**src/rtl/fetch_sequencer_if.sv**
```systemverilog
// Local-store line-fetch port: req/addr out, grant/rvalid/rdata back.
// master = fetch_sequencer, slave = local-store arbiter.
interface fetch_sequencer_if #(
  parameter int PC_WIDTH = 8,
  parameter int INSTR_W  = 32
);
  logic                   ls_req;
  logic [PC_WIDTH-1:0]    ls_addr;
  logic                   ls_grant;
  logic                   ls_rvalid;
  logic [2*INSTR_W-1:0]   ls_rdata;

  modport master (
    output ls_req,
    output ls_addr,
    input  ls_grant,
    input  ls_rvalid,
    input  ls_rdata
  );

  modport slave (
    input  ls_req,
    input  ls_addr,
    output ls_grant,
    output ls_rvalid,
    output ls_rdata
  );
endinterface

```
**src/rtl/fetch_sequencer.sv**
```systemverilog
// Line fetch into an instruction buffer, dual-issue head for decode.
// Ports: i_clk/i_reset, ls (line port), branch, stall/issue, instr/pc/valid.
module fetch_sequencer #(
  parameter int PC_WIDTH  = 8,
  parameter int BUF_DEPTH = 8,
  parameter int INSTR_W   = 32
) (
  input  logic                i_clk,
  input  logic                i_reset,
  fetch_sequencer_if.master   ls,
  input  logic                i_branch_taken,
  input  logic [PC_WIDTH-1:0] i_branch_target,
  input  logic                i_stall,
  input  logic [1:0]          i_issue_count,
  output logic [INSTR_W-1:0]  o_instr0,
  output logic [INSTR_W-1:0]  o_instr1,
  output logic [PC_WIDTH-1:0] o_pc0,
  output logic                o_valid0,
  output logic                o_valid1
);

  localparam int AW = $clog2(BUF_DEPTH);
  localparam int CW = AW + 1;

  localparam logic [1:0] S_IDLE  = 2'd0;
  localparam logic [1:0] S_REQ   = 2'd1;
  localparam logic [1:0] S_WAIT  = 2'd2;
  localparam logic [1:0] S_DRAIN = 2'd3;

  logic [1:0]          r_state;
  logic [PC_WIDTH-1:0] r_fetch_pc;
  logic [PC_WIDTH-1:0] r_line_pc;
  logic [AW-1:0]       r_head;
  logic [AW-1:0]       r_tail;
  logic [CW-1:0]       r_count;
  logic [INSTR_W-1:0]  r_instr [BUF_DEPTH];
  logic [PC_WIDTH-1:0] r_pc    [BUF_DEPTH];

  logic [1:0]          w_state_nx;
  logic [PC_WIDTH-1:0] w_fpc_nx;
  logic [CW-1:0]       w_pop;
  logic [CW-1:0]       w_count_nx;
  logic                w_wr;
  logic                w_room;
  logic                w_grant;

  // Pops are clamped so a bad issue_count can never underflow.
  always_comb begin
    w_pop = '0;
    if (!i_branch_taken && !i_stall) begin
      if (CW'(i_issue_count) > r_count)
        w_pop = r_count;
      else
        w_pop = CW'(i_issue_count);
    end
  end

  assign w_wr    = (r_state == S_WAIT) && ls.ls_rvalid
                   && !i_branch_taken;
  assign w_grant = (r_state == S_REQ) && ls.ls_grant;

  always_comb begin
    w_count_nx = '0;
    if (!i_branch_taken)
      w_count_nx = r_count - w_pop
                   + (w_wr ? CW'(2) : CW'(0));
  end

  // Room for a whole line after this cycle's write and pops.
  assign w_room = (w_count_nx <= CW'(BUF_DEPTH - 2));

  always_comb begin
    w_state_nx = r_state;
    w_fpc_nx   = r_fetch_pc;
    unique case (r_state)
      S_IDLE: begin
        if (i_branch_taken)
          w_fpc_nx = i_branch_target;
        else if (w_room)
          w_state_nx = S_REQ;
      end
      S_REQ: begin
        if (i_branch_taken) begin
          w_fpc_nx   = i_branch_target;
          // A grant this cycle leaves a line in flight to discard.
          w_state_nx = ls.ls_grant ? S_DRAIN : S_IDLE;
        end else if (ls.ls_grant) begin
          w_fpc_nx   = r_fetch_pc + PC_WIDTH'(2);
          w_state_nx = S_WAIT;
        end
      end
      S_WAIT: begin
        if (i_branch_taken) begin
          w_fpc_nx   = i_branch_target;
          w_state_nx = ls.ls_rvalid ? S_IDLE : S_DRAIN;
        end else if (ls.ls_rvalid) begin
          w_state_nx = w_room ? S_REQ : S_IDLE;
        end
      end
      S_DRAIN: begin
        if (i_branch_taken)
          w_fpc_nx = i_branch_target;
        if (ls.ls_rvalid)
          w_state_nx = S_REQ;
      end
      default: w_state_nx = S_IDLE;
    endcase
  end

  always_ff @(posedge i_clk) begin
    if (i_reset) begin
      r_state    <= S_IDLE;
      r_fetch_pc <= '0;
      r_line_pc  <= '0;
      r_head     <= '0;
      r_tail     <= '0;
      r_count    <= '0;
      for (int i = 0; i < BUF_DEPTH; i++) begin
        r_instr[i] <= '0;
        r_pc[i]    <= '0;
      end
    end else begin
      r_state    <= w_state_nx;
      r_fetch_pc <= w_fpc_nx;
      r_count    <= w_count_nx;
      if (w_grant)
        r_line_pc <= r_fetch_pc;
      if (i_branch_taken) begin
        r_tail <= r_head;
      end else begin
        r_head <= r_head + w_pop[AW-1:0];
        if (w_wr) begin
          r_instr[r_tail]          <= ls.ls_rdata[INSTR_W-1:0];
          r_instr[r_tail+AW'(1)]   <= ls.ls_rdata[2*INSTR_W-1:INSTR_W];
          r_pc[r_tail]             <= r_line_pc;
          r_pc[r_tail+AW'(1)]      <= r_line_pc + PC_WIDTH'(1);
          r_tail                   <= r_tail + AW'(2);
        end
      end
    end
  end

`ifndef SYNTHESIS
  always_ff @(posedge i_clk) begin
    if (!i_reset && !i_stall && !i_branch_taken)
      assert (CW'(i_issue_count) <= r_count);
  end
`endif

  assign ls.ls_req  = (r_state == S_REQ);
  assign ls.ls_addr = r_fetch_pc;

  assign o_instr0 = r_instr[r_head];
  assign o_instr1 = r_instr[r_head+AW'(1)];
  assign o_pc0    = r_pc[r_head];
  assign o_valid0 = (r_count != '0);
  assign o_valid1 = (r_count >= CW'(2));

endmodule
```
**src/flat_wrapper.sv**
```systemverilog
// flat-port wrapper written by rule: the top's interface ports become plain ports
module fetch_sequencer_flat 
#(
  parameter int PC_WIDTH  = 8,
  parameter int BUF_DEPTH = 8,
  parameter int INSTR_W   = 32
)
  (i_clk, i_reset, i_branch_taken, i_branch_target, i_stall, i_issue_count, o_instr0, o_instr1, o_pc0, o_valid0, o_valid1, ls_ls_req, ls_ls_addr, ls_ls_grant, ls_ls_rvalid, ls_ls_rdata);
  fetch_sequencer_if #(.PC_WIDTH(PC_WIDTH), .INSTR_W(INSTR_W)) ls_i ();
  input  logic i_clk;
  input  logic i_reset;
  input  logic i_branch_taken;
  input  logic [PC_WIDTH-1:0] i_branch_target;
  input  logic i_stall;
  input  logic [1:0] i_issue_count;
  output logic [INSTR_W-1:0] o_instr0;
  output logic [INSTR_W-1:0] o_instr1;
  output logic [PC_WIDTH-1:0] o_pc0;
  output logic o_valid0;
  output logic o_valid1;
  output wire logic [$bits(ls_i.ls_req)-1:0] ls_ls_req;
  output wire logic [$bits(ls_i.ls_addr)-1:0] ls_ls_addr;
  input wire logic [$bits(ls_i.ls_grant)-1:0] ls_ls_grant;
  input wire logic [$bits(ls_i.ls_rvalid)-1:0] ls_ls_rvalid;
  input wire logic [$bits(ls_i.ls_rdata)-1:0] ls_ls_rdata;
  assign ls_ls_req = ls_i.ls_req;
  assign ls_ls_addr = ls_i.ls_addr;
  assign ls_i.ls_grant = ls_ls_grant;
  assign ls_i.ls_rvalid = ls_ls_rvalid;
  assign ls_i.ls_rdata = ls_ls_rdata;
  fetch_sequencer #(.PC_WIDTH(PC_WIDTH), .BUF_DEPTH(BUF_DEPTH), .INSTR_W(INSTR_W)) u_core (.i_clk(i_clk), .i_reset(i_reset), .ls(ls_i), .i_branch_taken(i_branch_taken), .i_branch_target(i_branch_target), .i_stall(i_stall), .i_issue_count(i_issue_count), .o_instr0(o_instr0), .o_instr1(o_instr1), .o_pc0(o_pc0), .o_valid0(o_valid0), .o_valid1(o_valid1));
endmodule
```
**config.mk**
```make
export PLATFORM = asap7
export DESIGN_NAME = fetch_sequencer_flat
export DESIGN_NICKNAME = d
export VERILOG_FILES = /design/src/rtl/fetch_sequencer_if.sv /design/src/rtl/fetch_sequencer.sv /design/src/flat_wrapper.sv
export SDC_FILE = /design/constraint.sdc
export NUM_CORES = 1
export LEC_CHECK = 0
export BUFFER_PORTS_ARGS = -buffer_cell BUFx4_ASAP7_75t_R
export CELL_PAD_IN_SITES_DETAIL_PLACEMENT = 1
export CELL_PAD_IN_SITES_GLOBAL_PLACEMENT = 1
export CORE_MARGIN = 1
export CORE_UTILIZATION = 52
export CORNER = WC
export CTS_CLUSTER_DIAMETER = 15
export DETAILED_ROUTE_END_ITERATION = 10
export HOLD_SLACK_MARGIN = 12.0
export PLACE_DENSITY = 0.9
export SETUP_SLACK_MARGIN = 20.0
export SYNTH_ARGS = -nofsm -noshare
export SYNTH_HDL_FRONTEND = slang
export SYNTH_SLANG_ARGS = --single-unit
```
**constraint.sdc**
```tcl
# times in ps, capacitances in fF
create_clock -name i_clk -period 1800 [get_ports i_clk]
set_input_delay 450 -clock i_clk [delete_from_list [all_inputs] [get_ports i_clk]]
set_output_delay 450 -clock i_clk [all_outputs]
set_load 10 [all_outputs]
```
**asap7_excerpts/config.mk**
```make
# Excerpt of asap7/config.mk
# The design's config.mk overrides what is set with ?=.
export DONT_USE_CELLS          = *x1p*_ASAP7* *xp*_ASAP7*
export DONT_USE_CELLS          += SDF* ICG*
export MIN_ROUTING_LAYER       ?= M2
export MIN_CLK_ROUTING_LAYER   ?= M4
export MAX_ROUTING_LAYER       ?= M7
```
**asap7_excerpts/tech.lef**
```lef
# Excerpt of asap7/lef/asap7_tech_1x_201209.lef
LAYER M1
  TYPE ROUTING ;
  DIRECTION VERTICAL ;
  PITCH 0.036 ;
  WIDTH 0.018 ;
END M1
LAYER M2
  TYPE ROUTING ;
  DIRECTION HORIZONTAL ;
  WIDTH 0.018 ;
  PITCH 0.045 0.036 ;
END M2
LAYER M3
  TYPE ROUTING ;
  DIRECTION VERTICAL ;
  PITCH 0.036 ;
  WIDTH 0.018 ;
END M3
LAYER M4
  TYPE ROUTING ;
  DIRECTION HORIZONTAL ;
  PITCH 0.048 ;
  WIDTH 0.024 ;
END M4
LAYER M5
  TYPE ROUTING ;
  DIRECTION VERTICAL ;
  PITCH 0.048 ;
  WIDTH 0.024 ;
END M5
LAYER M6
  TYPE ROUTING ;
  DIRECTION HORIZONTAL ;
  PITCH 0.064 ;
  WIDTH 0.032 ;
END M6
LAYER M7
  TYPE ROUTING ;
  DIRECTION VERTICAL ;
  PITCH 0.064 ;
  WIDTH 0.032 ;
  TYPE ROUTING ;
  DIRECTION VERTICAL ;
END M7
# Excerpt of asap7/lef/asap7sc7p5t_28_R_1x_220121a.lef
SITE asap7sc7p5t
  CLASS CORE ;
  SIZE 0.054 BY 0.270 ;
END asap7sc7p5t
```
**asap7_excerpts/setRC.tcl**
```tcl
# Excerpt of asap7/setRC.tcl
# kohm/um and fF/um, for estimates until the routed wires are extracted.
set_layer_rc -layer M2 -resistance 4.62311E-02 -capacitance 1.84542E-01
set_layer_rc -layer M3 -resistance 3.63251E-02 -capacitance 1.53955E-01
set_layer_rc -layer M4 -resistance 2.03083E-02 -capacitance 1.89434E-01
set_layer_rc -layer M5 -resistance 1.93005E-02 -capacitance 1.71593E-01
set_layer_rc -layer M6 -resistance 1.18619E-02 -capacitance 1.76146E-01
set_layer_rc -layer M7 -resistance 1.25311E-02 -capacitance 1.47030E-01
set_wire_rc -signal -resistance 3.23151E-02 -capacitance 1.73323E-01
set_wire_rc -clock -resistance 5.13971E-02 -capacitance 1.44549E-01
```
**asap7_excerpts/cells.lib**
```liberty
/* Parts of the Liberty data used for synthesis and timing (excerpt, values as in the source). It
   holds, for a selection of cell families, the type with the most total area after synthesis. Some
   cells of the worst setup path after synthesis are included. Some of that path's arcs have their
   delay table, with only the index points near the path's slews and loads. Of an arc's conditions,
   only those that set its delay on the path are kept. Further tables are examples, with their first
   few index points only. Units and nominal conditions, the same in each file, are given once.
   Everything else is left out. */
/* asap7/lib/NLDM/asap7sc7p5t_INVBUF_RVT_SS_nldm_220122.lib.gz */
library (asap7sc7p5t_INVBUF_RVT_SS_nldm_211120) {
  delay_model : table_lookup;
  capacitive_load_unit (1,ff);
  leakage_power_unit : "1pW";
  time_unit : "1ps";
  voltage_unit : "1V";
  input_threshold_pct_fall : 50;
  input_threshold_pct_rise : 50;
  nom_temperature : 100;
  nom_voltage : 0.63;
  output_threshold_pct_fall : 50;
  output_threshold_pct_rise : 50;
  slew_lower_threshold_pct_fall : 10;
  slew_lower_threshold_pct_rise : 10;
  slew_upper_threshold_pct_fall : 90;
  slew_upper_threshold_pct_rise : 90;
  operating_conditions (PVT_0P63V_100C) {
    process : 1;
    temperature : 100;
    voltage : 0.63;
  }
  lu_table_template (delay_template_7x7_x1) {
    variable_1 : input_net_transition;
    variable_2 : total_output_net_capacitance;
  }
  cell (BUFx2_ASAP7_75t_R) {
    area : 0.0729;
    pin (Y) {
      direction : output;
      function : "A";
      timing () {
        related_pin : "A";
        timing_sense : positive_unate;
        timing_type : combinational;
        cell_fall (delay_template_7x7_x1) {
          index_1 ("5, 10");
          index_2 ("5.76, 11.52");
          values ( \
            "40.2369, 54.6986", \
            "41.8852, 56.3616" \
          );
        }
      }
    }
    pin (A) {
      direction : input;
      capacitance : 0.5065;
    }
  }
}
/* asap7/lib/NLDM/asap7sc7p5t_OA_RVT_SS_nldm_211120.lib.gz */
library (asap7sc7p5t_OA_RVT_SS_nldm_211120) {
  cell (OA211x2_ASAP7_75t_R) {
    area : 0.11664;
    leakage_power () {
      value : 2244.72;
    }
    pin (Y) {
      direction : output;
      function : "(A1 * B * C) + (A2 * B * C)";
    }
    pin (A1) {
      direction : input;
      capacitance : 0.452518;
    }
    pin (A2) {
      direction : input;
      capacitance : 0.481403;
    }
    pin (B) {
      direction : input;
      capacitance : 0.364942;
    }
    pin (C) {
      direction : input;
      capacitance : 0.375156;
    }
  }
}
/* asap7/lib/NLDM/asap7sc7p5t_SEQ_RVT_SS_nldm_220123.lib */
library (asap7sc7p5t_SEQ_RVT_SS_nldm_220123) {
  power_lut_template (passive_power_template_7x1) {
    variable_1 : input_transition_time;
  }
  cell (DFFHQNx1_ASAP7_75t_R) {
    area : 0.2916;
    leakage_power () {
      value : 3148.24;
    }
    pin (QN) {
      direction : output;
      function : "IQN";
    }
    pin (CLK) {
      direction : input;
      capacitance : 0.446638;
      internal_power () {
        when : "(!D * !QN)";
        fall_power (passive_power_template_7x1) {
          index_1 ("5, 10, 20");
          values ( \
            "0.451302, 0.449199, 0.445102" \
          );
        }
      }
    }
    pin (D) {
      direction : input;
      capacitance : 0.524726;
    }
    ff (IQN,IQNN) {
      clocked_on : "CLK";
      next_state : "!D";
    }
  }
}
/* asap7/lib/NLDM/asap7sc7p5t_SIMPLE_RVT_SS_nldm_211120.lib.gz */
library (asap7sc7p5t_SIMPLE_RVT_SS_nldm_211120) {
  lu_table_template (delay_template_7x7_x1) {
    variable_1 : input_net_transition;
    variable_2 : total_output_net_capacitance;
  }
  cell (AND3x1_ASAP7_75t_R) {
    area : 0.08748;
    pin (Y) {
      direction : output;
      function : "(A * B * C)";
      timing () {
        related_pin : "C";
        timing_sense : positive_unate;
        timing_type : combinational;
        cell_rise (delay_template_7x7_x1) {
          index_1 ("20, 40, 80");
          index_2 ("1.44, 2.88, 5.76, 11.52");
          values ( \
            "43.3285, 53.571, 72.5493, 109.565", \
            "47.1267, 57.3482, 76.3289, 113.352", \
            "53.3992, 63.8947, 83.0765, 120.132" \
          );
        }
      }
    }
    pin (A) {
      direction : input;
      capacitance : 0.548668;
    }
    pin (B) {
      direction : input;
      capacitance : 0.511133;
    }
    pin (C) {
      direction : input;
      capacitance : 0.510343;
    }
  }
  cell (FAx1_ASAP7_75t_R) {
    area : 0.20412;
    pin (CON) {
      direction : output;
      function : "(!A * !B) + (!A * !CI) + (!B * !CI)";
      timing () {
        related_pin : "CI";
        timing_sense : negative_unate;
        timing_type : combinational;
        when : "(A * !B)";
        cell_fall (delay_template_7x7_x1) {
          index_1 ("20, 40, 80, 160");
          index_2 ("0.72, 1.44");
          values ( \
            "24.8813, 31.3667", \
            "31.6799, 38.2585", \
            "41.8858, 50.4605", \
            "55.2905, 67.4817" \
          );
        }
      }
    }
    pin (SN) {
      direction : output;
      function : "(A * B * !CI) + (A * !B * CI) + (!A * B * CI) + (!A * !B * !CI)";
    }
    pin (A) {
      direction : input;
      capacitance : 1.68142;
    }
    pin (B) {
      direction : input;
      capacitance : 1.83977;
    }
    pin (CI) {
      direction : input;
      capacitance : 1.3961;
    }
  }
  cell (NAND2x1_ASAP7_75t_R) {
    area : 0.08748;
    leakage_power () {
      value : 1019.9;
    }
    pin (Y) {
      direction : output;
      function : "(!A) + (!B)";
      timing () {
        related_pin : "A";
        timing_sense : negative_unate;
        timing_type : combinational;
        cell_rise (delay_template_7x7_x1) {
          index_1 ("20, 40, 80");
          index_2 ("0.72, 1.44");
          values ( \
            "20.3222, 25.1208", \
            "27.0473, 32.5429", \
            "36.5192, 44.0199" \
          );
        }
      }
    }
    pin (A) {
      direction : input;
      capacitance : 0.924899;
    }
    pin (B) {
      direction : input;
      capacitance : 0.924444;
    }
  }
  cell (NOR2x1_ASAP7_75t_R) {
    area : 0.08748;
    pin (Y) {
      direction : output;
      function : "(!A * !B)";
      timing () {
        related_pin : "B";
        timing_sense : negative_unate;
        timing_type : combinational;
        cell_rise (delay_template_7x7_x1) {
          index_1 ("10, 20, 40");
          index_2 ("0.72, 1.44, 2.88");
          values ( \
            "13.4956, 18.2622, 27.5688", \
            "16.5138, 21.2471, 30.6211", \
            "20.4932, 26.8619, 36.9603" \
          );
        }
      }
    }
    pin (A) {
      direction : input;
      capacitance : 0.940205;
    }
    pin (B) {
      direction : input;
      capacitance : 0.955654;
    }
  }
}
```
**Cells and area after synthesis, for the excerpt's cell types**

Cells by type:

| library cell | number | area of all instances (sq um) |
|---|---|---|
| DFFHQNx1 | 351 | 102.352 |
| OA211x2 | 314 | 36.625 |
| NAND2x1 | 266 | 23.270 |
| BUFx2 | 252 | 18.371 |
| NOR2x1 | 188 | 16.446 |
| AND3x1 | 12 | 1.050 |
| FAx1 | 3 | 0.612 |
| types not in the excerpt (30) | 1222 | 116.290 |
| all cells | 2608 | 315.015 |

**Slew, load and delay along the worst setup path after synthesis**

No wires, ideal clock.

- Kind: input to register
- Arrival at the input port: 450.0 ps

Arcs:

| library cell | pins | edges | input transition (ps) | fanout | output load (fF) | arc delay (ps) |
|---|---|---|---|---|---|---|
| BUFx2 | A to Y | fall to fall | 0.0 | 10 | 6.26 | 39.9 |
| NOR2x1 | A to Y | fall to rise | 37.9 | 3 | 1.47 | 27.6 |
| AND3x1 | C to Y | rise to rise | 31.0 | 2 | 3.23 | 57.9 |
| FAx1 | CI to SN | rise to fall | 57.2 | 2 | 1.79 | 104.1 |
| NAND2x1 | A to Y | fall to rise | 75.3 | 1 | 1.39 | 42.2 |
| FAx1 | CI to CON | rise to fall | 46.3 | 1 | 0.77 | 33.8 |
| XNOR2x2 | B to Y | fall to rise | 39.5 | 1 | 0.86 | 50.2 |
| XNOR2x2 | B to Y | rise to fall | 17.0 | 2 | 1.44 | 55.1 |
| NOR2x1 | B to Y | fall to rise | 19.0 | 1 | 0.51 | 14.9 |
| AO21x1 | A1 to Y | rise to rise | 19.2 | 1 | 0.94 | 29.6 |
| AO31x2 | A3 to Y | rise to rise | 20.4 | 1 | 0.52 | 30.4 |

- Arrival: 935.6 ps
- Data required time: 1771.4 ps
- Slack: 835.8 ps

==> metrics.md <==
| Metric | Value |
|---|---|
| CTS Root Cell | BUFx8 |
| Setup-failing EPs final | 0 |
| Clock slew at reported path FFs | 25 ps |
| DR pass1 iterations | 4 |
| Hold Path Class | reg -> reg |
| Per-cell routed wire length | 3.299 um |
| Vias | 26140 |
| Critical Path RT | 1350 ps |
| DP Area | 321.5 um^2 |
| Mapped cell area | 315.0 um^2 |
| Hpwl dp | 5.502 mm |
| Critical path's largest stage delay | 172 ps |
| DRT iter0 DRCs | 843 |
| Peak supply drop | 0.0006280 V |
| Status | finished clean |
| Count leader, synth | DFFHQNx1 |
| Largest area contributor in the netlist | DFFHQNx1 |
| Top-level I/O count | 163 |
| Util after Layout | 55.53% |
| Worst Path Max Fanout | 56 |
| Fin cells | 2774 |
| Worst Hold Depth | 1 |
| Initial Utilization | 52.76% |
| Post-synthesis sequential area ratio | 32.49% |
| Worst Reg-to-Reg Cells | 7 |
| Area growth syn-to-layout | 5.244% |
| Startpoint types | register |
| Post-route cell area | 331.5 um^2 |
| ANT nets after route | 0 |
| Hold Vio Cnt, Final | 0 |
| R2r startpoint | u_core.r_tail[0] |
| RePlAce Congestion | 0.5780 |
| Row cnt | 90 |
| Slowest cell on crit path | DFFHQNx3 |
| Minimum hold slack | 76.14 ps |
| Synth unique cells | 37 |
| Leak Pwr | 4925 nW |
| Total Wirelength | 9.151 mm |
| Top FF cell, synth | DFFHQNx1 |
| Fraction of layout cells with a size suffix above 1 | 32.15% |
| Core Area | 597.1 um^2 |
| Final cycle utilization of the critical path | 72.89% |
| Ys async rst share | 0% |
| YS warnings | 1 |
| DR vias/cell | 9.424 |
| Gr ovfl total | 0 |
| First-pass GRT wire length | 13.45 mm |
| Family with the most delay on the worst path | buffers and inverters |
| Worst-margin pin slew | 277.7 ps |
| RSZ-0062 raised after global routing | no |
| Fmax | 762.2 MHz |
| Proportion of netlist area held by the largest area contributor | 32.49% |
| Die W | 26.61 um |
| Post_cts resized | 0 |
| Post-synth net total | 2691 |
| Top cells by area, synth | DFFHQNx1 (32%), OA211x2 (12%), NAND2x1 (7.4%) |
| Crit path buf inv count | 3 |
| # hold bufs at CTS | 0 |
| Antenna Cells | 0 |
| Tmin final | 1312 ps |
| Final Max Slew Viols | 0 |
| Mapped Cells | 2608 |
| Final TNS setup | 0 ps |
| Syn avg cell area | 0.1208 um^2 |
| Critical path class | reg -> out |
| Total track usage | 14.99% |
| Die height | 26.61 um |
| IO Port Bufs | 162 |
| Final net count | 2661 |
| Critical Path End Type | output port |
| # DRC | 0 |
| Seq cells post-synth | 351 |
| Clk buf depth | 3 |
| Slew margin rel. | 13.21% |
| Critical Path AT | 862 ps |
| Sink Count | 351 |
| Largest net degree at the start of global routing | 90 |
| Num CTS Buffers | 22 |
| Critical-path cell list | BUFx3 > BUFx3 > NAND2x1 > OA211x2 > AO21x1 > OA21x2 > BUFx4 |
| Die area | 708.2 um^2 |
| R2R Setup Slk | 962 ps |
| Power Dens Cells | 1241 nW/um^2 |
| Max cap viols | 0 |
| Skew-Pair Late Insertion Delay | 136 ps |
| Post-Place Cells | 2734 |
| Vias in the first global route | 23980 |
| Top post-synthesis cells by count | DFFHQNx1 (351), OA211x2 (314), INVx1 (300) |
| Htree depth | 1 |
| Hold Crit Endpoint | u_core.r_pc[6][7] |
| Max Clock Skew | 14.19 ps |
| Min-delay src | u_core.r_pc[6][7] |
| Post-CTS setup buffers | 0 |
| CTS tree | built |
| RR Endpoint | u_core.r_instr[7][28] |
| Cell repeated most along the worst path | BUFx3 |
==> layout by cell type, fill, tap and decap left out, drive strengths merged, types with 5 or more instances in the layout <==
master  synthesis  layout
DFFHQN        351     351
OA211         314     314
INV           303     309
NAND2         266     266
BUF           265     244
NOR2          188     188
OR3           176     176
AO21          164     164
AO221         143     143
OA21          124     124
AOI21          79      79
AND2           51      51
OAI22          45      45
AO222          38      38
XNOR2          18      18
OAI21          15      15
AND3           12      12
OR2            11      11
OR5             9       9
OA222           7       7
AND4            7       7
AND5            5       5
==> per-stage QoR <==
stage / power [mW] / setup slack [ps]
3_3_place_gp: 0.2603 / 587.8
2_1_floorplan: 0.2472 / 835.8
4_1_cts: 0.4105 / 486.6
5_1_grt: 0.4186 / 462.9
3_5_place_dp: 0.2613 / 585.1
6_report: 0.4115 / 488.0
==> flip-flops by register name, summed over array words and instances, names as in the netlist, named ones only <==
name / cells
u_core.r_head: 3
u_core.r_line_pc: 8
u_core.r_instr: 256
u_core.ls.ls_addr: 8
u_core.r_tail: 3
u_core.r_state: 2
u_core.r_count: 4
u_core.r_pc: 64
==> per-layer routing <==
layer | track usage (%) | vias up | wire (um)
M1 | - | 9178 | -
M2 | 34.48 | 14460 | 2944
M3 | 32.54 | 2264 | 4643
M4 | 3.193 | 242 | 1342
M5 | 2.076 | 2 | 220
M6 | 0 | 0 | 1
M7 | 0 | - | 0
==> cell type report <==
class	instances	area, um^2
multi-input combinational	1689	179.6
sequential	351	102.5
timing repair buffer	211	20.78
inverter	303	13.38
tap	180	5.249
clock inverter	7	0.8456
clock buffer	33	9.156
fill	4126	265.5
==> power by group <==
group	leakage [nW]	switching, mW	internal (mW)
sequential	889	0.00448	0.187
combinational	3830	0.0364	0.0232
clock	209	0.0693	0.0862
==> cells by family after synthesis <==
| kind of cell | Yosys count | share of synthesized area, % |
|---|---|---|
| fa+ha+maj | 3 | 0.1944 |
| simple gates | 730 | 20.55 |
| compound gates | 935 | 35.20 |
| buf+inv | 568 | 10.49 |
| flops | 351 | 32.49 |
| xor+xnor | 21 | 1.069 |
==> worst max-delay path by stage <==
stage          depth (start not counted)  slack [ps]                     to        startpoint
3_3_place_gp                          10         588  u_core.r_instr[4][15]    i_branch_taken
3_5_place_dp                          10         585   u_core.r_instr[4][5]    i_branch_taken
6_report                               7         488            o_instr1[5]  u_core.r_head[1]
5_1_grt                                7         463            o_instr1[6]  u_core.r_head[1]
2_1_floorplan                         11         836      u_core.r_state[0]    i_branch_taken
4_1_cts                                7         487            o_instr1[5]  u_core.r_head[1]
No activity file was read; power rests on OpenSTA's default activity.
